This run uses the IHP SG13G2 PDK with a modified .lib file. The gates' delay, capacitance and power values were changed, so the results differ from those of the original IHP SG13G2. The other PDK files (.lef, .gds, wire RC) are unchanged.

<file path="config.mk">
export PLATFORM = ihp-sg13g2
export DESIGN_NAME = dac_transmitter
export DESIGN_NICKNAME = d
export VERILOG_FILES = /design/src/rtl/dac_transmitter.sv
export SDC_FILE = /design/constraint.sdc
export NUM_CORES = 1
export LEC_CHECK = 0
export ABC_CLOCK_PERIOD_IN_PS = 6200
export BUFFER_PORTS_ARGS = -buffer_cell sg13g2_buf_2
export CORE_MARGIN = 22
export CORE_UTILIZATION = 45
export DETAILED_ROUTE_END_ITERATION = 10
export LIB_FILES = /design/modified/sg13g2_stdcell_typ_1p20V_25C.lib
export PLACE_DENSITY = 0.62
export SLEW_MARGIN = 20
export SYNTH_ARGS = -nofsm -noshare
export SYNTH_HDL_FRONTEND = slang
export SYNTH_SLANG_ARGS = --single-unit
</file>
<file path="constraint.sdc">
create_clock -name ACLK -period 6.2 [get_ports ACLK]
set_input_delay 0.31 -clock ACLK [delete_from_list [all_inputs] [get_ports ACLK]]
set_output_delay 0.31 -clock ACLK [all_outputs]
set_load 0.02 [all_outputs]
</file>
<file path="src/rtl/dac_transmitter.sv">
// dac_transmitter
//   Buffers 16-bit samples from an AXI-Stream slave into a small synchronous
//   FIFO and plays them out to a DAC at a programmable rate. Playback starts
//   once PREFILL words are buffered, or once the whole packet has arrived if
//   it is shorter than that. In test mode the FIFO is bypassed and a ramp
//   0,1,2,... is played instead.
//
//   Ports
//     ACLK, ARESETN         clock (rising edge), async active-low reset
//     s00_axis_*            sample stream in (tkeep ignored, tlast checked)
//     dac_data, dac_strobe  registered sample and its one-cycle update pulse
//     dsize, rate, test     packet length, cycles per sample, ramp mode;
//                           all captured when a packet is started
//     start                 level request, honoured only while idle
//     sr_pc                 high while idle (previous packet complete)
//     sr_err                sticky underrun / tlast-mismatch flag
module dac_transmitter #(
  parameter int FIFO_DEPTH = 16,
  parameter int PREFILL    = 8
) (
  input  logic        ACLK,
  input  logic        ARESETN,
  input  logic [15:0] s00_axis_tdata,
  input  logic        s00_axis_tvalid,
  output logic        s00_axis_tready,
  input  logic [1:0]  s00_axis_tkeep,
  input  logic        s00_axis_tlast,
  output logic [15:0] dac_data,
  output logic        dac_strobe,
  input  logic [31:0] dsize,
  input  logic [15:0] rate,
  input  logic        test,
  input  logic        start,
  output logic        sr_pc,
  output logic        sr_err
);

  localparam int AW = $clog2(FIFO_DEPTH);
  localparam logic [AW:0] DEPTH_CNT   = (AW+1)'(FIFO_DEPTH);
  localparam logic [AW:0] PREFILL_CNT = (AW+1)'(PREFILL);

  typedef enum logic [1:0] {S_IDLE, S_FILL, S_RUN, S_DONE} state_t;

  state_t        state_q, state_d;
  logic [31:0]   rem_out_q, rem_out_d;
  logic [31:0]   rem_in_q, rem_in_d;
  logic [15:0]   dsize_lo_q, dsize_lo_d;
  logic [15:0]   rate_q, rate_d;
  logic          test_q, test_d;
  logic [15:0]   rate_cnt_q, rate_cnt_d;
  logic [15:0]   dac_data_q, dac_data_d;
  logic          dac_strobe_q, dac_strobe_d;
  logic          sr_err_q, sr_err_d;
  logic          sr_pc_q, sr_pc_d;
  logic [AW-1:0] wr_ptr_q, wr_ptr_d;
  logic [AW-1:0] rd_ptr_q, rd_ptr_d;
  logic [AW:0]   count_q, count_d;

  logic [15:0]   fifo_mem [FIFO_DEPTH];

  logic          fifo_full;
  logic          fifo_empty;
  logic          tready;
  logic          xfer;
  logic          tick;
  logic          pop;
  logic          unused_tkeep;

  assign unused_tkeep = ^s00_axis_tkeep;

  assign fifo_full  = (count_q == DEPTH_CNT);
  assign fifo_empty = (count_q == '0);

  // Only sample-stream mode consumes input, and never beyond the packet
  // length, so stray words after the packet stay upstream.
  assign tready = ((state_q == S_FILL) || (state_q == S_RUN)) && !test_q &&
                  (rem_in_q != 32'd0) && !fifo_full;
  assign xfer   = s00_axis_tvalid && tready;

  // The rate counter is zero on RUN entry, so the first tick lands in the
  // first RUN cycle.
  assign tick = (state_q == S_RUN) && (rate_cnt_q == 16'd0);
  assign pop  = tick && !test_q && !fifo_empty;

  always_comb begin
    state_d      = state_q;
    rem_out_d    = rem_out_q;
    rem_in_d     = rem_in_q;
    dsize_lo_d   = dsize_lo_q;
    rate_d       = rate_q;
    test_d       = test_q;
    rate_cnt_d   = rate_cnt_q;
    dac_data_d   = dac_data_q;
    dac_strobe_d = 1'b0;
    sr_err_d     = sr_err_q;
    wr_ptr_d     = wr_ptr_q;
    rd_ptr_d     = rd_ptr_q;
    count_d      = count_q;

    case (state_q)
      S_IDLE: begin
        if (start && (dsize != 32'd0)) begin
          state_d    = S_FILL;
          rem_out_d  = dsize;
          rem_in_d   = dsize;
          dsize_lo_d = dsize[15:0];
          rate_d     = (rate == 16'd0) ? 16'd1 : rate;
          test_d     = test;
          rate_cnt_d = 16'd0;
          sr_err_d   = 1'b0;
        end
      end

      S_FILL: begin
        rate_cnt_d = 16'd0;
        if (test_q || (count_q >= PREFILL_CNT) || (rem_in_q == 32'd0)) begin
          state_d = S_RUN;
        end
      end

      S_RUN: begin
        if (tick) begin
          rate_cnt_d   = rate_q - 16'd1;
          dac_strobe_d = 1'b1;
          rem_out_d    = rem_out_q - 32'd1;
          if (test_q) begin
            // Ramp index equals the number of samples already played.
            dac_data_d = dsize_lo_q - rem_out_q[15:0];
          end else if (!fifo_empty) begin
            dac_data_d = fifo_mem[rd_ptr_q];
          end else begin
            // Underrun: keep the old sample but still honour the timing.
            sr_err_d = 1'b1;
          end
          if (rem_out_q == 32'd1) begin
            state_d = S_DONE;
          end
        end else begin
          rate_cnt_d = rate_cnt_q - 16'd1;
        end
      end

      S_DONE: begin
        state_d = S_IDLE;
      end

      default: begin
        state_d = S_IDLE;
      end
    endcase

    if (xfer) begin
      rem_in_d = rem_in_q - 32'd1;
      // tlast must mark exactly the final word of the packet.
      if (s00_axis_tlast != (rem_in_q == 32'd1)) begin
        sr_err_d = 1'b1;
      end
      wr_ptr_d = wr_ptr_q + AW'(1);
    end

    if (pop) begin
      rd_ptr_d = rd_ptr_q + AW'(1);
    end

    case ({xfer, pop})
      2'b10:   count_d = count_q + (AW+1)'(1);
      2'b01:   count_d = count_q - (AW+1)'(1);
      default: count_d = count_q;
    endcase

    // Anything left over (e.g. words that arrived after an underrun) is
    // discarded when the packet finishes.
    if (state_q == S_DONE) begin
      wr_ptr_d = '0;
      rd_ptr_d = '0;
      count_d  = '0;
    end
  end

  assign sr_pc_d = (state_d == S_IDLE);

  always_ff @(posedge ACLK or negedge ARESETN) begin
    if (!ARESETN) begin
      state_q      <= S_IDLE;
      rem_out_q    <= 32'd0;
      rem_in_q     <= 32'd0;
      dsize_lo_q   <= 16'd0;
      rate_q       <= 16'd0;
      test_q       <= 1'b0;
      rate_cnt_q   <= 16'd0;
      dac_data_q   <= 16'd0;
      dac_strobe_q <= 1'b0;
      sr_err_q     <= 1'b0;
      sr_pc_q      <= 1'b1;
      wr_ptr_q     <= '0;
      rd_ptr_q     <= '0;
      count_q      <= '0;
    end else begin
      state_q      <= state_d;
      rem_out_q    <= rem_out_d;
      rem_in_q     <= rem_in_d;
      dsize_lo_q   <= dsize_lo_d;
      rate_q       <= rate_d;
      test_q       <= test_d;
      rate_cnt_q   <= rate_cnt_d;
      dac_data_q   <= dac_data_d;
      dac_strobe_q <= dac_strobe_d;
      sr_err_q     <= sr_err_d;
      sr_pc_q      <= sr_pc_d;
      wr_ptr_q     <= wr_ptr_d;
      rd_ptr_q     <= rd_ptr_d;
      count_q      <= count_d;
    end
  end

  // Sample storage needs no reset; validity is tracked by count_q.
  always_ff @(posedge ACLK) begin
    if (xfer) begin
      fifo_mem[wr_ptr_q] <= s00_axis_tdata;
    end
  end

  assign s00_axis_tready = tready;
  assign dac_data        = dac_data_q;
  assign dac_strobe      = dac_strobe_q;
  assign sr_pc           = sr_pc_q;
  assign sr_err          = sr_err_q;

endmodule

</file>
<file path="ihp-sg13g2_excerpts/config.mk">
# From ihp-sg13g2/config.mk (excerpt)
# The design's config.mk overrides what is set with ?=.
export DONT_USE_CELLS += \
sg13g2_lgcp_1 \
sg13g2_sighold \
sg13g2_slgcp_1 \
sg13g2_dfrbp_2
export CORE_MARGIN ?= 17.5
export PLACE_DENSITY ?= 0.65
export MIN_ROUTING_LAYER    ?= Metal2
export MAX_ROUTING_LAYER    ?= Metal5
</file>
<file path="ihp-sg13g2_excerpts/tech.lef">
# From ihp-sg13g2/lef/sg13g2_tech.lef (excerpt)
LAYER Metal2
  TYPE ROUTING ;
  DIRECTION VERTICAL ;
  PITCH 0.48 ;
  WIDTH 0.20 ;
END Metal2
LAYER Metal3
  TYPE ROUTING ;
  DIRECTION HORIZONTAL ;
  PITCH 0.42 ;
  WIDTH 0.20 ;
END Metal3
LAYER Metal4
  TYPE ROUTING ;
  DIRECTION VERTICAL ;
  PITCH 0.48 ;
  WIDTH 0.20 ;
END Metal4
LAYER Metal5
  TYPE ROUTING ;
  DIRECTION HORIZONTAL ;
  PITCH 0.42 ;
  WIDTH 0.20 ;
END Metal5
# From ihp-sg13g2/lef/sg13g2_stdcell.lef (excerpt)
SITE CoreSite
  CLASS CORE ;
  SIZE 0.48 BY 3.78 ;
END CoreSite
</file>
<file path="ihp-sg13g2_excerpts/setRC.tcl">
# From ihp-sg13g2/setRC.tcl (excerpt)
# kohm/um and pF/um, for estimates until the routed wires are extracted.
set_layer_rc -layer Metal2 -resistance 2.53519E-03 -capacitance 1.69121E-04
set_layer_rc -layer Metal3 -resistance 1.54329E-03 -capacitance 1.82832E-04
set_layer_rc -layer Metal4 -resistance 6.31424E-04 -capacitance 1.66454E-04
set_layer_rc -layer Metal5 -resistance 6.84051E-04 -capacitance 8.57431E-05
set_wire_rc -signal -resistance 2.07259E-03 -capacitance 1.73072E-04
set_wire_rc -clock -resistance 2.48603E-03 -capacitance 1.44812E-04
</file>
<file path="ihp-sg13g2_excerpts/modified/cells.lib">
/* modified .lib (not the original values) */
/* An excerpt, not the whole library; the values are the modified ones that the flow read. It holds,
   for a selection of cell families, the type with the most total area after synthesis (run 1). Some
   cells of the worst setup path after layout (run 1) are included. Delay tables are given for some
   arcs of that path, cut to the rows and columns near its slews and loads. Where several tables fit
   an arc's edges, the slowest sets its delay; tables that set no delay on this path are left out.
   Further tables are examples, with their first few index points only. Everything else is left out.
   */
/* /design/modified/sg13g2_stdcell_typ_1p20V_25C.lib (modified) */
library (sg13g2_stdcell_typ_1p20V_25C) {
  delay_model : table_lookup;
  capacitive_load_unit (1,pf);
  leakage_power_unit : "1pW";
  time_unit : "1ns";
  voltage_unit : "1V";
  nom_voltage : 1.2;
  power_lut_template (POWER_7x7ds1) {
    variable_1 : input_transition_time;
    variable_2 : total_output_net_capacitance;
  }
  lu_table_template (TIMING_DELAY_7x7ds1) {
    variable_1 : input_net_transition;
    variable_2 : total_output_net_capacitance;
  }
  power_lut_template (passive_POWER_7x1ds1) {
    variable_1 : input_transition_time;
  }
  cell (sg13g2_a21oi_1) {
    area : 9.072;
    cell_leakage_power : 121.346;
    pin (Y) {
      direction : "output";
      function : "!((A1*A2)+B1)";
      timing () {
        related_pin : "A1";
        timing_sense : negative_unate;
        timing_type : combinational;
        cell_rise (TIMING_DELAY_7x7ds1) {
          index_1 ("0.0186, 0.0966, 0.174");
          index_2 ("0.001, 0.0234, 0.039");
          values ( \
            "0.0839693, 0.319878, 0.481037", \
            "0.13004, 0.37798, 0.539898", \
            "0.155259, 0.426829, 0.590807" \
          );
        }
      }
    }
    pin (A1) {
      direction : "input";
      capacitance : 0.00277281;
      rise_capacitance : 0.00274705;
      fall_capacitance : 0.00279857;
    }
    pin (A2) {
      direction : "input";
      capacitance : 0.00280553;
      rise_capacitance : 0.00284815;
      fall_capacitance : 0.00276291;
    }
    pin (B1) {
      direction : "input";
      capacitance : 0.00264803;
      rise_capacitance : 0.0027129;
      fall_capacitance : 0.00258317;
    }
  }
  cell (sg13g2_and2_1) {
    area : 9.072;
    cell_leakage_power : 115.592;
    pin (X) {
      direction : "output";
      function : "(A*B)";
      timing () {
        related_pin : "B";
        timing_sense : positive_unate;
        timing_type : combinational;
        cell_rise (TIMING_DELAY_7x7ds1) {
          index_1 ("0.174, 0.3294");
          index_2 ("0.001, 0.0234");
          values ( \
            "0.141289, 0.222743", \
            "0.176254, 0.260611" \
          );
        }
      }
    }
    pin (A) {
      direction : "input";
      capacitance : 0.00254256;
      rise_capacitance : 0.00254437;
      fall_capacitance : 0.00254074;
    }
    pin (B) {
      direction : "input";
      capacitance : 0.00253612;
      rise_capacitance : 0.0025895;
      fall_capacitance : 0.00248274;
    }
  }
  cell (sg13g2_buf_1) {
    area : 7.2576;
    cell_leakage_power : 146.722;
    pin (X) {
      direction : "output";
      function : "A";
      timing () {
        related_pin : "A";
        timing_sense : positive_unate;
        timing_type : combinational;
        cell_rise (TIMING_DELAY_7x7ds1) {
          index_1 ("0.0186, 0.0966, 0.174, 0.3294, 0.6408, 1.263");
          index_2 ("0.0234, 0.039, 0.0648");
          values ( \
            "0.132612, 0.182725, 0.265442", \
            "0.171612, 0.221806, 0.304393", \
            "0.196396, 0.246494, 0.329221", \
            "0.23311, 0.283114, 0.365467", \
            "0.286359, 0.335935, 0.418183", \
            "0.362448, 0.411933, 0.493525" \
          );
        }
      }
    }
    pin (A) {
      direction : "input";
      capacitance : 0.00271607;
      rise_capacitance : 0.00275128;
      fall_capacitance : 0.00268086;
    }
  }
  cell (sg13g2_dfrbpq_1) {
    area : 48.9888;
    cell_leakage_power : 433.939;
    pin (Q) {
      direction : "output";
      function : "IQ";
      timing () {
        related_pin : "CLK";
        timing_sense : non_unate;
        timing_type : rising_edge;
        cell_rise (TIMING_DELAY_7x7ds1) {
          index_1 ("0.0186, 0.0966, 0.174");
          index_2 ("0.0234, 0.039, 0.0648");
          values ( \
            "0.392154, 0.468823, 0.596033", \
            "0.459673, 0.536547, 0.663123", \
            "0.504892, 0.581748, 0.708304" \
          );
        }
      }
    }
    pin (CLK) {
      direction : "input";
      capacitance : 0.0026312;
      rise_capacitance : 0.00282088;
      fall_capacitance : 0.00240989;
      internal_power () {
        rise_power (passive_POWER_7x1ds1) {
          index_1 ("0.0186, 0.0966, 0.174");
          values ( \
            "0.00972118, 0.00938124, 0.00940447" \
          );
        }
      }
    }
    pin (D) {
      direction : "input";
      capacitance : 0.00134864;
      rise_capacitance : 0.00133905;
      fall_capacitance : 0.00135823;
    }
    pin (RESET_B) {
      direction : "input";
      capacitance : 0.00483233;
      rise_capacitance : 0.00484176;
      fall_capacitance : 0.00482446;
    }
    ff (IQ,IQN) {
      clear : "RESET_B'";
      clocked_on : "CLK";
      next_state : "D";
    }
  }
  cell (sg13g2_inv_1) {
    area : 5.4432;
    cell_leakage_power : 74.9738;
    pin (Y) {
      direction : "output";
      function : "!(A)";
      timing () {
        related_pin : "A";
        timing_sense : negative_unate;
        timing_type : combinational;
        cell_rise (TIMING_DELAY_7x7ds1) {
          index_1 ("0.0186, 0.0966, 0.174");
          index_2 ("0.001, 0.0234, 0.039");
          values ( \
            "0.0203591, 0.0840479, 0.126856", \
            "0.0394351, 0.126105, 0.170619", \
            "0.0489647, 0.15942, 0.209125" \
          );
        }
      }
    }
    pin (A) {
      direction : "input";
      capacitance : 0.0031542;
      rise_capacitance : 0.00321112;
      fall_capacitance : 0.00309728;
    }
  }
  cell (sg13g2_mux2_1) {
    area : 18.144;
    cell_leakage_power : 428.63;
    pin (X) {
      direction : "output";
      function : "(!S*A0)+(S*A1)";
      timing () {
        related_pin : "S";
        timing_sense : negative_unate;
        timing_type : combinational;
        when : "(A0 * !A1)";
        cell_fall (TIMING_DELAY_7x7ds1) {
          index_1 ("0.174, 0.3294, 0.6408");
          index_2 ("0.001, 0.0234");
          values ( \
            "0.200997, 0.269519", \
            "0.232733, 0.301354", \
            "0.279154, 0.347799" \
          );
        }
      }
      internal_power () {
        related_pin : "S";
        rise_power (POWER_7x7ds1) {
          index_1 ("0.0186, 0.0966");
          index_2 ("0.001, 0.0234");
          values ( \
            "0.0102568, 0.0106868", \
            "0.0101535, 0.0105618" \
          );
        }
      }
    }
    pin (A0) {
      direction : "input";
      capacitance : 0.00314202;
      rise_capacitance : 0.00319;
      fall_capacitance : 0.00309403;
    }
    pin (A1) {
      direction : "input";
      capacitance : 0.00325961;
      rise_capacitance : 0.0033074;
      fall_capacitance : 0.00321182;
    }
    pin (S) {
      direction : "input";
      capacitance : 0.00570685;
      rise_capacitance : 0.00575915;
      fall_capacitance : 0.00565455;
    }
  }
  cell (sg13g2_nand2_1) {
    area : 7.2576;
    cell_leakage_power : 77.9958;
    pin (Y) {
      direction : "output";
      function : "!(A*B)";
    }
    pin (A) {
      direction : "input";
      capacitance : 0.00251076;
      rise_capacitance : 0.00254705;
      fall_capacitance : 0.00247447;
    }
    pin (B) {
      direction : "input";
      capacitance : 0.00259096;
      rise_capacitance : 0.00269355;
      fall_capacitance : 0.00248837;
    }
  }
  cell (sg13g2_nand3_1) {
    area : 9.072;
    pin (Y) {
      direction : "output";
      function : "!(A*B*C)";
      timing () {
        related_pin : "C";
        timing_sense : negative_unate;
        timing_type : combinational;
        cell_fall (TIMING_DELAY_7x7ds1) {
          index_1 ("0.174, 0.3294");
          index_2 ("0.001, 0.0234, 0.039");
          values ( \
            "0.153829, 0.385282, 0.531057", \
            "0.189803, 0.454961, 0.609133" \
          );
        }
      }
    }
    pin (A) {
      direction : "input";
      capacitance : 0.0025054;
      rise_capacitance : 0.00253669;
      fall_capacitance : 0.00247411;
    }
    pin (B) {
      direction : "input";
      capacitance : 0.00261826;
      rise_capacitance : 0.00270997;
      fall_capacitance : 0.00252654;
    }
    pin (C) {
      direction : "input";
      capacitance : 0.00259188;
      rise_capacitance : 0.00269722;
      fall_capacitance : 0.00248654;
    }
  }
  cell (sg13g2_nor2_1) {
    area : 7.2576;
    cell_leakage_power : 110.288;
    pin (Y) {
      direction : "output";
      function : "!(A+B)";
    }
    pin (A) {
      direction : "input";
      capacitance : 0.00255417;
      rise_capacitance : 0.00253023;
      fall_capacitance : 0.00257811;
    }
    pin (B) {
      direction : "input";
      capacitance : 0.00245201;
      rise_capacitance : 0.00251393;
      fall_capacitance : 0.00239009;
    }
  }
  cell (sg13g2_nor2b_1) {
    area : 9.072;
    pin (Y) {
      direction : "output";
      function : "!(A+!B_N)";
      timing () {
        related_pin : "A";
        timing_sense : negative_unate;
        timing_type : combinational;
        cell_rise (TIMING_DELAY_7x7ds1) {
          index_1 ("0.0966, 0.174, 0.3294");
          index_2 ("0.001, 0.0234");
          values ( \
            "0.101362, 0.353846", \
            "0.122872, 0.412035", \
            "0.152211, 0.513283" \
          );
        }
      }
    }
    pin (A) {
      direction : "input";
      capacitance : 0.00245572;
      rise_capacitance : 0.0025178;
      fall_capacitance : 0.00239365;
    }
    pin (B_N) {
      direction : "input";
      capacitance : 0.00190338;
      rise_capacitance : 0.00192875;
      fall_capacitance : 0.00187802;
    }
  }
  cell (sg13g2_o21ai_1) {
    area : 9.072;
    cell_leakage_power : 186.161;
    pin (Y) {
      direction : "output";
      function : "!((A1+A2)*B1)";
      timing () {
        related_pin : "A1";
        timing_sense : negative_unate;
        timing_type : combinational;
        cell_rise (TIMING_DELAY_7x7ds1) {
          index_1 ("0.0186, 0.0966");
          index_2 ("0.001, 0.0234");
          values ( \
            "0.111625, 0.373457", \
            "0.159232, 0.427573" \
          );
        }
      }
      internal_power () {
        related_pin : "B1";
        rise_power (POWER_7x7ds1) {
          index_1 ("0.0186, 0.0966, 0.174");
          index_2 ("0.001, 0.0234, 0.039");
          values ( \
            "0.00131187, 0.00170969, 0.00170378", \
            "0.00119306, 0.00152686, 0.00155704", \
            "0.00130792, 0.0014148, 0.00152043" \
          );
        }
      }
    }
    pin (A1) {
      direction : "input";
      capacitance : 0.00394471;
      rise_capacitance : 0.00405309;
      fall_capacitance : 0.00383634;
    }
    pin (A2) {
      direction : "input";
      capacitance : 0.0039085;
      rise_capacitance : 0.00412722;
      fall_capacitance : 0.00368978;
    }
    pin (B1) {
      direction : "input";
      capacitance : 0.00375527;
      rise_capacitance : 0.00386056;
      fall_capacitance : 0.00364998;
    }
  }
  cell (sg13g2_or2_1) {
    area : 9.072;
    cell_leakage_power : 164.3;
    pin (X) {
      direction : "output";
      function : "(A+B)";
      timing () {
        related_pin : "A";
        timing_sense : positive_unate;
        timing_type : combinational;
        cell_rise (TIMING_DELAY_7x7ds1) {
          index_1 ("0.0966, 0.174, 0.3294");
          index_2 ("0.001, 0.0234");
          values ( \
            "0.173967, 0.297652", \
            "0.218544, 0.343847", \
            "0.28307, 0.411899" \
          );
        }
      }
    }
    pin (A) {
      direction : "input";
      capacitance : 0.00259219;
      rise_capacitance : 0.00258227;
      fall_capacitance : 0.0026021;
    }
    pin (B) {
      direction : "input";
      capacitance : 0.00241198;
      rise_capacitance : 0.00246641;
      fall_capacitance : 0.00235753;
    }
  }
  cell (sg13g2_tiehi) {
    area : 7.2576;
    cell_leakage_power : 105.1;
    pin (L_HI) {
      direction : "output";
      function : "1";
    }
  }
  cell (sg13g2_xnor2_1) {
    area : 14.5152;
    cell_leakage_power : 270.726;
    pin (Y) {
      direction : "output";
      function : "!(A^B)";
      timing () {
        related_pin : "A";
        timing_sense : non_unate;
        timing_type : combinational;
        cell_rise (TIMING_DELAY_7x7ds1) {
          index_1 ("0.0186, 0.0966");
          index_2 ("0.001, 0.0234");
          values ( \
            "0.0669072, 0.22929", \
            "0.100783, 0.268857" \
          );
        }
      }
    }
    pin (A) {
      direction : "input";
      capacitance : 0.00640884;
      rise_capacitance : 0.00644668;
      fall_capacitance : 0.006371;
    }
    pin (B) {
      direction : "input";
      capacitance : 0.00580067;
      rise_capacitance : 0.00582496;
      fall_capacitance : 0.00577639;
    }
  }
}
</file>
(results with the modified .lib)
Yosys cells after proc, flatten, opt, wreduce, memory -nomap -nowiden --
Memory sizes are Yosys's and may differ from the RTL's. Index checks and enable logic that the tools add are counted.
Word-level totals: bits of input ports 72, RAM bits 256, memories 1, register bits 147, word-level logic and storage cells 104
Memory list:
- fifo_mem | depth 16, bits a word 16, rd ports 1, clocked after Yosys merged registers in 0, write ports 1, RTL line 59 | logic [15:0] fifo_mem [FIFO_DEPTH];
Operators by class: add/sub/neg operators 9, eq/ne operators 12, $lt $le $gt $ge 1, muxes and demuxes 33, reductions and logical operators 34
Operators with widths (number):
- $mux 32 | 4
- $mux 16 | 5
- $eq 32x1->1 const B | 2
- $pmux 32 s2 | 1
- $reduce_bool 32->1 | 2
- $sub 32x1->32 const B | 2
- $pmux 16 s3 | 1
- $logic_not 16->1 | 2
- $logic_not 32->1 | 1
- $sub 16x1->16 const B | 2
- $mux 4 | 4
- $sub 16x16->16 | 1
- $mux 1 | 10
- $pmux 5 s2 | 1
- $reduce_bool 2->1 | 5
- $add 4x1->4 const B | 2
- $logic_and 1x1->1 | 8
- $mux 2 | 4
- $pmux 2 s4 | 1
- $eq 2x2->1 const B | 3
- $ne 2x2->1 const B | 3
- $reduce_and 2->1 | 3
- $reduce_and 3->1 | 2
- $reduce_bool 3->1 | 2
- 12 further kinds | 18

Logic depth before layout (Yosys ltp) --
Gate-level depths: netlist (run 1).
depth in word-level cells 9, mapped depth 17, mapped depth without buffers 11

Worst setup path before layout (run 1) --
OpenSTA, ideal clock, no wires.
path kind flip-flop to flip-flop, start reg rem_out_q[0], end reg dac_data_q[15] (netlist: dac_data[15]), period minus slack after synthesis 3.414 ns, stages on the path, launching flop included 16, slack 2.786 ns, arrival 3.165 ns, path through dfrbpq_1 > buf_8 > nor2b_2 > buf_4 > a221oi_1 > buf_2 > o21ai_1 > a21o_2 > a221oi_1 > nor2_2 > a221oi_1 > buf_1 > nor4_1 > nor3_2 > mux2_1 > o21ai_1
Between the ends: cells in the longest elaborated chain, start to end 2
Ends and longest elaborated chain:
- start, declared | RTL line 45 | logic [31:0] rem_out_q, rem_out_d;
- start signal, assigned | RTL line 200 | rem_out_q <= rem_out_d;
- $sub 16x16->16 | RTL line 128 | dac_data_d = dsize_lo_q - rem_out_q[15:0];
- $mux 16 | RTL line 126 | if (test_q) begin
- end signal, assigned | RTL line 206 | dac_data_q <= dac_data_d;
- end, declared | RTL line 51 | logic [15:0] dac_data_q, dac_data_d;
No other way between the ends. A chain may end at the register's enable or synchronous reset.

Final worst setup path (run 1) --
start reg rem_in_q[0], end mem fifo_mem[11][13]
Between the ends: cells in the longest elaborated chain, start to end 6
Ends and longest elaborated chain:
- start, declared | RTL line 46 | logic [31:0] rem_in_q, rem_in_d;
- start signal, assigned | RTL line 201 | rem_in_q <= rem_in_d;
- $reduce_bool 32->1 | RTL line 77 | (rem_in_q != 32'd0) && !fifo_full;
- $logic_and 1x1->1 | RTL line 76 | assign tready = ((state_q == S_FILL) || (state_q == S_RUN)) && !test_q &&
- $logic_and 1x1->1 | RTL line 77
- $logic_and 1x1->1 | RTL line 78 | assign xfer = s00_axis_tvalid && tready;
- $mux 1 | RTL line 218 | if (xfer) begin
- $mux 1 (implied by the code) | RTL line 219 | fifo_mem[wr_ptr_q] <= s00_axis_tdata;
- end, declared | RTL line 59
No other way between the ends.

The excerpt's cells in the synthesized netlist (run 1) --
Instances and area:
- dfrbpq_1 | number 403, area 19742.5 um^2
- mux2_1 | number 282, area 5116.6 um^2
- o21ai_1 | number 154, area 1397.1 um^2
- buf_1 | number 156, area 1132.2 um^2
- nand2_1 | number 99, area 718.5 um^2
- a21oi_1 | number 79, area 716.7 um^2
- nor2_1 | number 83, area 602.4 um^2
- nand3_1 | number 41, area 372.0 um^2
- inv_1 | number 60, area 326.6 um^2
- xnor2_1 | number 21, area 304.8 um^2
- and2_1 | number 30, area 272.2 um^2
- nor2b_1 | number 17, area 154.2 um^2
- or2_1 | number 14, area 127.0 um^2
- tiehi | number 1, area 7.3 um^2
- types not in the excerpt (24) | number 363, area 6218.4 um^2
- total | number 1803, area 37208.4 um^2

Worst setup path after layout (run 1), arc by arc --
With extracted wires. A load is pins plus wire; the timer also models wire resistance, so a delay can differ from the table's value at that load.
Start of the path: path kind flip-flop to flip-flop, launch clock arrival 0.3574 ns
Arc by arc:
- dfrbpq_1 | pins CLK -> Q, transitions rise -> rise, input wire delay 0.0000 ns, input slew 0.0289 ns, output load 0.0286 pF, arc delay 0.4264 ns, output arrival 0.7838 ns
- nor4_2 | pins A -> Y, transitions rise -> fall, input wire delay 0.0003 ns, input slew 0.2150 ns, output load 0.0167 pF, arc delay 0.2129 ns, output arrival 0.9970 ns
- nand2_1 | pins A -> Y, transitions fall -> rise, input wire delay 0.0002 ns, input slew 0.1403 ns, output load 0.0174 pF, arc delay 0.1875 ns, output arrival 1.1847 ns
- or2_1 | pins A -> X, transitions rise -> rise, input wire delay 0.0003 ns, input slew 0.1568 ns, output load 0.0198 pF, arc delay 0.3136 ns, output arrival 1.4986 ns
- nor2_1 | pins A -> Y, transitions rise -> fall, input wire delay 0.0001 ns, input slew 0.1663 ns, output load 0.0160 pF, arc delay 0.2182 ns, output arrival 1.7169 ns
- nor2b_1 | pins A -> Y, transitions fall -> rise, input wire delay 0.0004 ns, input slew 0.1544 ns, output load 0.0144 pF, arc delay 0.2850 ns, output arrival 2.0022 ns
- and2_1 | pins B -> X, transitions rise -> rise, input wire delay 0.0003 ns, input slew 0.2627 ns, output load 0.0122 pF, arc delay 0.2026 ns, output arrival 2.2051 ns
- buf_1 | pins A -> X, transitions rise -> rise, input wire delay 0.0001 ns, input slew 0.0741 ns, output load 0.0414 pF, arc delay 0.2179 ns, output arrival 2.4230 ns
- nand3_1 | pins C -> Y, transitions rise -> fall, input wire delay 0.0007 ns, input slew 0.1997 ns, output load 0.0221 pF, arc delay 0.3834 ns, output arrival 2.8071 ns
- nor2_1 | pins A -> Y, transitions fall -> rise, input wire delay 0.0002 ns, input slew 0.3350 ns, output load 0.0816 pF, arc delay 1.0910 ns, output arrival 3.8982 ns
- buf_1 | pins A -> X, transitions rise -> rise, input wire delay 0.0006 ns, input slew 1.1813 ns, output load 0.0618 pF, arc delay 0.4735 ns, output arrival 4.3723 ns
- mux2_1 | pins S -> X, transitions rise -> fall, input wire delay 0.0013 ns, input slew 0.2982 ns, output load 0.0049 pF, arc delay 0.2383 ns, output arrival 4.6119 ns
At the end point: arrival 4.6120 ns, data required time 6.3409 ns, slack 1.7289 ns

(results with the modified .lib)
==> results of run 1 <==
[cell families (layout without fill, tap and decap cells)]
logic type	after synthesis	in the layout	share of synthesized area, %
AOI/OAI and AO/OA	296	296	7.72
xor gates and xnor gates	35	35	1.37
buffers and inverters	264	403	5.29
DFF	403	403	53.1
muxes	362	362	21.9
other	1	256	0.0195
and+or+nand+nor	442	442	10.6
[worst max-delay path by stage]
stage | startpoint | end | slack [ps]
2_1_floorplan | rem_out_q[0] | dac_data[15] | 2790
6_report | rem_in_q[0] | fifo_mem[11][13] | 1730
3_3_place_gp | rem_out_q[0] | dac_data[15] | 1860
3_5_place_dp | rem_out_q[0] | dac_data[13] | 1790
5_1_grt | rem_out_q[0] | dac_data[15] | 1340
4_1_cts | rem_out_q[0] | dac_data[13] | 1760
[sequential cells by signal, summed over array words and instances, names as in the netlist, 4 cells and up]
| register | count |
|---|---|
| count_q | 5 |
| rem_out_q | 32 |
| wr_ptr_q | 4 |
| rate_q | 16 |
| dac_data | 16 |
| rem_in_q | 32 |
| rd_ptr_q | 4 |
| dsize_lo_q | 16 |
| fifo_mem | 256 |
| rate_cnt_q | 16 |
[through the flow]
| step | power [mW] | std cells | utilization (%) | cell area (um2) | hold WS [ps] |
|---|---|---|---|---|---|
| after floorplan | 6.13 | 2058 | - | 39100 | 465 |
| after global placement | 6.65 | 2131 | 48.7 | 39600 | 481 |
| after detailed placement | 6.70 | 2131 | 48.7 | 39600 | 485 |
| after CTS | 8.93 | 2197 | 52.3 | 42600 | 147 |
| after global routing | 9.31 | 2197 | 52.3 | 42600 | 146 |
| final | 8.91 | 2197 | 52.3 | 42600 | 196 |
[cell type report]
type	instances	area [um2]	share of cell area, %
flip-flops and latches	403	19700	46.4
inverters	60	327	0.767
clock buffers	65	2950	6.93
tie cells	256	1860	4.37
clock inverters	1	10.9	0.0256
repair buffers	277	2180	5.11
multi-input cells	1135	15500	36.4
[critical path: cells and delay by family, from the launching register on]
family                 cells  cell delay, ps
and+or+nand+nor            8            2880
buffers and inverters      2             690
DFF                        1             430
muxes                      1             240
[layer usage]
layer	routed length (um)	GRT usage, %
Metal2	38200	20.8
Metal5	40	0
Metal4	1670	0.0884
Metal3	30700	13.0
[power by group through the flow]
stage	Combinational (mW)	Clock [mW]	Sequential, mW
floorplan	1.94	0	4.19
global placement	2.35	0	4.31
detailed placement	2.38	0	4.32
CTS	2.40	2.24	4.29
global route	2.63	2.33	4.35
finish	2.39	2.22	4.29
[cell usage in the layout (no fill, tap or decap), types with 11 or more instances in the layout]
cell type | synthesis | layout
nor2_1 | 83 | 83
and2_1 | 30 | 30
xor2_1 | 14 | 14
nand2b_1 | 38 | 38
nor2b_1 | 17 | 17
a221oi_1 | 12 | 12
buf_1 | 156 | 186
tiehi | 1 | 256
nand2_1 | 99 | 99
dfrbpq_1 | 403 | 403
mux4_1 | 80 | 80
buf_16 | 0 | 65
or2_1 | 14 | 14
a21o_1 | 13 | 13
o21ai_1 | 154 | 154
nor3_1 | 35 | 35
nor4_1 | 34 | 34
mux2_1 | 282 | 282
a22oi_1 | 36 | 36
a21oi_1 | 79 | 79
xnor2_1 | 21 | 21
inv_1 | 60 | 60
nand4_1 | 11 | 11
buf_2 | 38 | 91
nand3_1 | 41 | 41
==> flow_metrics.env, run 1 <==
export IMPL_grt_use_total_pct=8.28
export IMPL_p_sw_share_pct=26.5
export IMPL_yosys_area_top_type="dfrbpq_1"
export IMPL_cts_made_buffers=60
export IMPL_post_drt_wl_per_cell_um=32.1
export IMPL_worst_ep_arrival_time_ps=4610
export IMPL_synth_flop_cell="dfrbpq_1"
export IMPL_ant_nets=0
export IMPL_die_area_um2=110000
export IMPL_pin_count=92
export IMPL_clk_latency_ps=370
export IMPL_core_um2=81400
export IMPL_core_rowCount=75
export IMPL_nets=2265
export IMPL_antenna_found_initial=0
export IMPL_slew_headroom_pct=50.3
export IMPL_power_density_nw_per_um2=209
export IMPL_cts_sinks=403
export IMPL_postCtsSetupBuffers=0
export IMPL_initial_utilization_pct=45.7
export IMPL_synth_cells=1803
export IMPL_synth_most_common_cell="dfrbpq_1"
export IMPL_grt_pass1_wl_mm=108
export IMPL_r2r_end="fifo_mem[11][13]"
export IMPL_reg2reg_depth=11
export IMPL_outcome="completed"
export IMPL_finalCriticalPeriod_ps=4470
export IMPL_ff2ff_setup_slack_ps=1730
export IMPL_critPathCaptureType="flop"
export IMPL_slowest_stage="nor2_1"
export IMPL_cts_hold_buf=0
export IMPL_dp_hpwl_mm=53.7
export IMPL_gp_congestion=0.511
export IMPL_leakage_nw=4560
export IMPL_crit_chain="nor4_2, nand2_1, or2_1, nor2_1, nor2b_1, and2_1, buf_1, nand3_1, nor2_1, buf_1, mux2_1"
export IMPL_ys_warn_count=1
export IMPL_seq_power_share_pct=48.2
export IMPL_maxCapViolations=0
export IMPL_max_freq_ghz=0.224
export IMPL_synth_area_um2=37200
export IMPL_yosysUniqueCellTypes=38
export IMPL_drc=0
export IMPL_vias=14200
export IMPL_seq_area_frac_synth_pct=53.1
export IMPL_vias_per_cell=6.48
export IMPL_worst_pin_slew_ps=1250
export IMPL_io_buffers=89
export IMPL_syn2layout_area_growth_pct=14.4
export IMPL_worstPathRequired_ps=6340
export IMPL_drv_slew=0
export IMPL_r2r_start="rem_in_q[0]"
export IMPL_switching_power_mw=2.36
export IMPL_hp_class="input pin to flop"
export IMPL_period_share_pct=72.1
export IMPL_crit_path_start_kind="flop"
export IMPL_skew_ps=15.8
export IMPL_grt_pass1_vias=14900
export IMPL_hold_viol=0
export IMPL_ctsHtreeMaxLevel=3
export IMPL_drv_fanout=0
export IMPL_grt_max_degree=9
export IMPL_antenna_cells=0
export IMPL_totalWireLength_mm=70.6
export IMPL_drt_iter0_drc=835
export IMPL_irDropWorstVdd_uv=4900
export IMPL_final_setup_worst_slack_ps=1730
export IMPL_internal_power_mw=6.55
export IMPL_min_path_cells=2
export IMPL_clkPwrFrac_pct=24.9
export IMPL_synth_top_area_share_pct=53.1
export IMPL_synth_common_cells="dfrbpq_1 (403), mux2_1 (282), buf_1 (156), o21ai_1 (154), nand2_1 (99)"
export IMPL_ys_top_cells_by_area="dfrbpq_1 (53%), mux2_1 (14%), mux4_1 (8.2%), o21ai_1 (3.8%), buf_1 (3.0%)"
export IMPL_tap_cells=0
export IMPL_nFillCells=4324
export IMPL_place_ws_ps=1790
export IMPL_firstDrtPassIters=4
export IMPL_hold_start="rate[12]"
export IMPL_rsz0062_at_grt="false"
export IMPL_clock_path_buffers=3
export IMPL_cts_tree="built"
export IMPL_cts_resized=0
export IMPL_cts_root_buffer="buf_16"
export IMPL_worstSetupPathType="flop to flop"
export IMPL_min_to="rate_q[12]"
export IMPL_setup_viol=0
export IMPL_ys_ff_latch=403
export IMPL_synth_avg_cell_area_um2=20.6
export IMPL_pwr_share_comb_pct=26.9
export IMPL_slowest_delay_ps=1090
export IMPL_final_layout_size_suffix_gt1_share_pct=7.92
export IMPL_fp_dieW_um=332
export IMPL_setup_tns_ps=0
export IMPL_critPathMaxFanout=8
export IMPL_path_clk_slew_ps=30
export IMPL_die_y_um=332
export IMPL_gr_total_overflow=0
Power figures use the tool's default switching activity.
==> run 2, diff against run 1 <==
ABC_AREA = 1   (was unset)
ABC_CLOCK_PERIOD_IN_PS = 3640   (was 6200)
PLACE_DENSITY = 0.65   (was 0.62)
clock period = 3.64 ns   (was 6.2 ns; I/O delays follow)
(results with the modified .lib)
==> run 2 against run 1 <==
Net effect: via count up 31%; total power up 69%; the flow now finishes with violations (setup timing); first-iteration DRC count up 17%; count of clock-buffer cells in the layout unchanged; sequential share of layout area down 2.1 points; worst hold slack worse by 92 ps; clock power up 71%; highest routed layer unchanged; sequential cell count unchanged; global-route usage up 1.2 points; critical endpoint is now rem_out_q[29].
==> flow_metrics.env, run 2 <==
export IMPL_outcome="finished with violations"
export IMPL_violations="setup timing"
export IMPL_worst_pin_slew_ps=681
export IMPL_seq_area_frac_synth_pct=52.6
export IMPL_nets=3143
export IMPL_path_clk_slew_ps=30
export IMPL_clock_path_buffers=3
export IMPL_antenna_cells=0
export IMPL_worstPathRequired_ps=3750
export IMPL_synth_flop_cell="dfrbpq_1"
export IMPL_leakage_nw=4370
export IMPL_hold_viol=0
export IMPL_slew_headroom_pct=72.9
export IMPL_ys_warn_count=1
export IMPL_worst_ep_arrival_time_ps=3790
export IMPL_irDropWorstVdd_uv=17200
export IMPL_ys_ff_latch=403
export IMPL_synth_common_cells="nand2_1 (580), o21ai_1 (445), dfrbpq_1 (403), nand3_1 (206), inv_1 (202)"
export IMPL_cts_hold_buf=0
export IMPL_dp_hpwl_mm=63.1
export IMPL_drt_iter0_drc=980
export IMPL_reg_top3="fifo_mem (256), rem_in_q (32), rem_out_q (32)"
export IMPL_cts_sinks=403
export IMPL_synth_most_common_cell="nand2_1"
export IMPL_setup_tns_ps=-42.9
export IMPL_final_setup_worst_slack_ps=-42.9
export IMPL_grt_pass1_wl_mm=125
export IMPL_syn2layout_area_growth_pct=18.8
export IMPL_finalCriticalPeriod_ps=3680
export IMPL_core_um2=82900
export IMPL_pwr_share_comb_pct=24.6
export IMPL_post_drt_wl_per_cell_um=26.8
export IMPL_synth_top_area_share_pct=52.6
export IMPL_slowest_delay_ps=340
export IMPL_period_share_pct=101
export IMPL_maxCapViolations=0
export IMPL_nFillCells=4657
export IMPL_critPathCaptureType="flop"
export IMPL_die_y_um=333
export IMPL_final_layout_size_suffix_gt1_share_pct=10.4
export IMPL_antenna_found_initial=0
export IMPL_switching_power_mw=4.34
export IMPL_internal_power_mw=10.7
export IMPL_worstSetupPathType="flop to flop"
export IMPL_largest_reg_flops=256
export IMPL_crit_path_start_kind="flop"
export IMPL_slowest_stage="dfrbpq_2"
export IMPL_crit_chain="nor3_2, nand2_2, nor2_2, nand3_1, nand2b_2, nor2_2, nand2_2, inv_2, nand3_1, nor2_2, inv_2, nor2_2, nand2_2, inv_4, nand3b_1, or2_1, nand3_1, o21ai_1, o21ai_1"
export IMPL_grt_use_total_pct=9.46
export IMPL_fp_dieW_um=333
export IMPL_drc=0
export IMPL_core_rowCount=76
export IMPL_cts_root_buffer="buf_16"
export IMPL_hp_class="input pin to flop"
export IMPL_yosysUniqueCellTypes=37
export IMPL_tap_cells=0
export IMPL_p_sw_share_pct=28.9
export IMPL_gp_congestion=0.508
export IMPL_layout_commonest_cell="nand2_1"
export IMPL_ys_top_cells_by_area="dfrbpq_1 (53%), nand2_1 (11%), o21ai_1 (11%), nand3_1 (5.0%), nand2b_1 (3.3%)"
export IMPL_cts_made_buffers=60
export IMPL_ant_nets=0
export IMPL_die_area_um2=111000
export IMPL_vias=18700
export IMPL_critPathMaxFanout=4
export IMPL_rsz0062_at_grt="true"
export IMPL_grt_pass1_vias=18300
export IMPL_io_buffers=89
export IMPL_synth_area_um2=37500
export IMPL_vias_per_cell=6.07
export IMPL_initial_utilization_pct=45.3
export IMPL_setup_viol=1
export IMPL_crit_path_frequent_cell="nor2_2"
export IMPL_drv_fanout=0
export IMPL_cp_num_buf_inv=3
export IMPL_totalWireLength_mm=82.4
export IMPL_clk_latency_ps=370
export IMPL_synth_avg_cell_area_um2=14.9
export IMPL_ctsHtreeMaxLevel=3
export IMPL_post_route_cell_area_um2=44600
export IMPL_skew_ps=14.9
export IMPL_top_register="fifo_mem"
export IMPL_drv_slew=0
export IMPL_grt_max_degree=9
export IMPL_firstDrtPassIters=4
export IMPL_yosys_area_top_type="dfrbpq_1"
export IMPL_gr_total_overflow=0
export IMPL_power_density_nw_per_um2=337
export IMPL_critical_path_top_delay_family="simple AND/OR/NAND/NOR gates"
export IMPL_synth_cells=2511
export IMPL_seq_power_share_pct=50.2
export IMPL_cts_tree="built"
export IMPL_place_area_um2=41000
export IMPL_max_freq_ghz=0.272
export IMPL_clkPwrFrac_pct=25.2
export IMPL_final_cell_mix="nand2_1 (556), o21ai_1 (445), dfrbpq_1 (388), buf_1 (279), tiehi (256)"
export IMPL_pin_count=92
## run 2: routing by layer
layer	part of all wire (%)	vias to the layer above	track usage, %	wire length, um
Metal5	0.011	-	0	9
Metal4	4.4	4	0.188	3630
Metal3	44	562	15.1	36200
Metal2	52	8615	23.4	42600
Metal1	-	9486	-	-
## run 2: layout make-up
class	count	area (um2)	share of cell area [%]
clock buffers	65	2950	6.61
tie cells	256	1860	4.17
flip-flops and latches	403	19800	44.3
repair buffers	430	3650	8.19
inverters	213	1200	2.70
multi-input cells	1707	15200	34.0
clock inverters	1	10.9	0.0244
## run 2: through the flow
stage	power [mW]	instances	setup slack (ps)	util (%)	hold WS [ps]
finish	15.0	3075	-42.9	53.8	104
global route	15.8	3075	-332	53.8	40.5
CTS	14.9	3029	3.41	53.1	33.3
detailed placement	11.0	2955	-265	49.4	471
global placement	10.9	2955	-191	49.4	461
floorplan	9.92	2766	255	-	354
## run 2: path summary, 6_finish.rpt
check	cells after the start	startpoint	slack, ps	end
max in group asynchronous	5	ARESETN	2200	rd_ptr_q[2]
min in group asynchronous	1	ARESETN	180	rate_q[3]
worst min-delay path	3	rate[14]	100	rate_q[14]
worst min register to register	2	fifo_mem[5][14]	530	fifo_mem[5][14]
worst max-delay path	19	rem_out_q[1]	-40	rem_out_q[29]
worst max register to register	19	rem_out_q[1]	-40	rem_out_q[29]
## run 2: cells by family after synthesis
family          after synthesis  synth area share (%)
simple gates               1127                  24.9
compound gates              550                  13.8
flops                       403                  52.6
buf+inv                     400                  7.49
xor+xnor                     29                  1.12
mux                           1                0.0483
other cells                   1                0.0193
## run 2: power groups by stage
| stage | Sequential, mW | Clock, mW | Combinational, mW |
|---|---|---|---|
| 6_report | 7.54 | 3.79 | 3.69 |
| 5_1_grt | 7.64 | 3.97 | 4.17 |
| 4_1_cts | 7.53 | 3.81 | 3.52 |
| 3_5_place_dp | 7.57 | 0 | 3.48 |
| 3_3_place_gp | 7.54 | 0 | 3.39 |
| 2_1_floorplan | 7.42 | 0 | 2.50 |
## run 2: timing repair
item / 4_1_cts / 5_1_grt
setup buffers: 8 / 46
gates resized for setup: 2 / 73
endpoints found under the setup margin: 64 / 211
pin swaps: 6 / 51
gates cloned: 0 / 0
## run 2: worst reg2reg max path, stage by stage, from the launching register on
cell and delay, ps:
dfrbpq_2 340, nor3_2 230, nand2_2 160, nor2_2 160
nand3_1 230, nand2b_2 270, nor2_2 150, nand2_2 150
inv_2 50, nand3_1 170, nor2_2 230, inv_2 70
nor2_2 120, nand2_2 160, inv_4 60, nand3b_1 200
or2_1 300, nand3_1 100, o21ai_1 120, o21ai_1 170
==> run 3, diff against run 2 <==
RECOVER_POWER = 100   (was unset)
(results with the modified .lib)
==> run 3 against run 2 <==
Net effect: first-iteration DRC count grew 2.6%; via count shrank 0.20%; highest routed layer unchanged; critical endpoint unchanged; wire length is essentially flat; design area is essentially flat; maximum frequency is essentially flat; non-clock buffer count is the same; core utilization shrank 0.052 points; clock skew is essentially flat; cell count is the same; worst hold slack is essentially flat; the flow still finishes with violations (setup timing); critical path depth is the same.
==> flow_metrics.env, run 3 (synthesis gave the netlist of run 2 again) <==
export IMPL_outcome="finished with violations"
export IMPL_violations="setup timing"
export IMPL_antenna_cells=0
export IMPL_top_register="fifo_mem"
export IMPL_wl_metal3_mm=36.2
export IMPL_grt_use_total_pct=9.46
export IMPL_nFillCells=4666
export IMPL_totalWireLength_mm=82.4
export IMPL_post_drt_wl_per_cell_um=26.8
export IMPL_final_layout_size_suffix_gt1_share_pct=9.66
export IMPL_largest_reg_flops=256
export IMPL_clock_path_buffers=3
export IMPL_seq_power_share_pct=50.3
export IMPL_skew_ps=14.7
export IMPL_slowest_stage="dfrbpq_2"
export IMPL_power_mw=15.0
export IMPL_gp_congestion=0.508
export IMPL_finalCriticalPeriod_ps=3690
export IMPL_io_buffers=89
export IMPL_clkPwrFrac_pct=25.2
export IMPL_initial_utilization_pct=45.3
export IMPL_final_setup_worst_slack_ps=-46.5
export IMPL_critPathCaptureType="flop"
export IMPL_pwr_share_comb_pct=24.5
export IMPL_period_share_pct=101
export IMPL_fp_dieW_um=333
export IMPL_grt_max_degree=9
export IMPL_nets=3143
export IMPL_syn2layout_area_growth_pct=18.7
export IMPL_metal2_length_mm=42.4
export IMPL_dr_wl_metal4_mm=3.81
export IMPL_hp_class="input pin to flop"
export IMPL_drv_slew=0
export IMPL_hold_viol=0
export IMPL_drt_iter0_drc=1005
export IMPL_antenna_found_initial=0
export IMPL_worstPathRequired_ps=3740
export IMPL_critPathMaxFanout=4
export IMPL_grt_pass1_wl_mm=125
export IMPL_worst_ep_arrival_time_ps=3790
export IMPL_ant_nets=0
export IMPL_worst_pin_slew_ps=681
export IMPL_final_cell_mix="nand2_1 (556), o21ai_1 (445), dfrbpq_1 (388), buf_1 (302), tiehi (256)"
export IMPL_rsz0062_at_grt="true"
export IMPL_fin_cells=3075
export IMPL_fin_util_pct=53.8
export IMPL_crit_chain="nor3_2, nand2_2, nor2_2, nand3_1, nand2b_2, nor2_2, nand2_2, inv_2, nand3_1, nor2_2, inv_2, nor2_2, nand2_2, inv_4, nand3b_1, or2_1, nand3_1, o21ai_1, o21ai_1"
export IMPL_core_um2=82900
export IMPL_power_density_nw_per_um2=337
export IMPL_slew_headroom_pct=72.9
export IMPL_tap_cells=0
export IMPL_cts_hold_buf=0
export IMPL_vias_per_cell=6.06
export IMPL_max_freq_ghz=0.271
export IMPL_whs_ps=104
export IMPL_cts_sinks=403
export IMPL_slowest_delay_ps=340
export IMPL_worstSetupPathType="flop to flop"
export IMPL_cts_made_buffers=60
export IMPL_firstDrtPassIters=4
export IMPL_layout_commonest_cell="nand2_1"
export IMPL_maxCapViolations=0
export IMPL_place_ws_ps=-265
export IMPL_die_y_um=333
export IMPL_leakage_nw=4370
export IMPL_setup_viol=1
export IMPL_drc=0
export IMPL_dp_hpwl_mm=63.1
export IMPL_irDropWorstVdd_uv=17200
export IMPL_path_clk_slew_ps=30
export IMPL_crit_path_frequent_cell="nor2_2"
export IMPL_drv_fanout=0
export IMPL_core_rowCount=76
export IMPL_vias=18600
export IMPL_p_sw_share_pct=28.9
export IMPL_internal_power_mw=10.7
export IMPL_pin_count=92
export IMPL_gr_total_overflow=0
export IMPL_crit_path_start_kind="flop"
export IMPL_switching_power_mw=4.34
export IMPL_cts_tree="built"
export IMPL_grt_pass1_vias=18300
export IMPL_clk_latency_ps=370
export IMPL_ctsHtreeMaxLevel=3
export IMPL_placedCellCount=2955
export IMPL_die_area_um2=111000
export IMPL_reg_top3="fifo_mem (256), rem_in_q (32), rem_out_q (32)"
export IMPL_highest_layer="Metal5"
export IMPL_cts_root_buffer="buf_16"
==> run 3: cell types whose count changed in the layout (fill, tap and decap cells not counted) <==
cell,previous run,this run
inv_1,190,191
buf_1,279,302
inv_2,22,21
buf_2,127,104
==> run 3: power by group through the flow <==
stage	Combinational, mW	Clock (mW)	Sequential, mW
after floorplan	2.50	0	7.42
after global placement	3.39	0	7.54
after detailed placement	3.48	0	7.57
after CTS	3.52	3.81	7.53
after global routing	4.15	3.97	7.64
final	3.67	3.78	7.54
==> run 3: timing repair <==
action                     4_1_cts  5_1_grt
setup endpoints to repair       64      211
gates resized for setup          2       73
setup buffers                    8       46
pin swaps                        6       51
hold endpoints to repair         0        0
==> run 3: metrics by stage <==
step	TNS, ps	cell area, um2
finish	-46.5	44600
global route	-2210	44600
CTS	0	44000
detailed placement	-4470	41000
global placement	-1550	41000
floorplan	0	39400
==> run 3: cell type report <==
cell class / instances / area, um2 / area share (%)
repair buffers: 430 / 3610 / 8.10
flip-flops and latches: 403 / 19800 / 44.4
multi-input cells: 1707 / 15200 / 34.0
clock inverters: 1 / 10.9 / 0.0244
inverters: 213 / 1200 / 2.70
clock buffers: 65 / 2950 / 6.62
tie cells: 256 / 1860 / 4.17
==> run 3: path summary, 6_finish.rpt <==
path | start | end | slack [ps] | depth (start not counted)
worst min-delay path | rate[14] | rate_q[14] | 100 | 3
worst min register to register | fifo_mem[5][14] | fifo_mem[5][14] | 530 | 2
max in group asynchronous | ARESETN | wr_ptr_q[2] | 2130 | 5
worst max-delay path | rem_out_q[1] | rem_out_q[29] | -50 | 19
min in group asynchronous | ARESETN | rate_q[3] | 280 | 1
worst max register to register | rem_out_q[1] | rem_out_q[29] | -50 | 19
==> run 3: routing by layer <==
metal	track usage, %	vias to the layer above
Metal1	-	9483
Metal2	23.4	8602
Metal3	15.1	540
Metal4	0.188	4
Metal5	0	-
==> run 3: critical path: cells and delay by family (launching register included) <==
kind            cells  cell delay [ps]
flops               1              340
simple gates       14             2610
buf+inv             3              180
compound gates      2              290
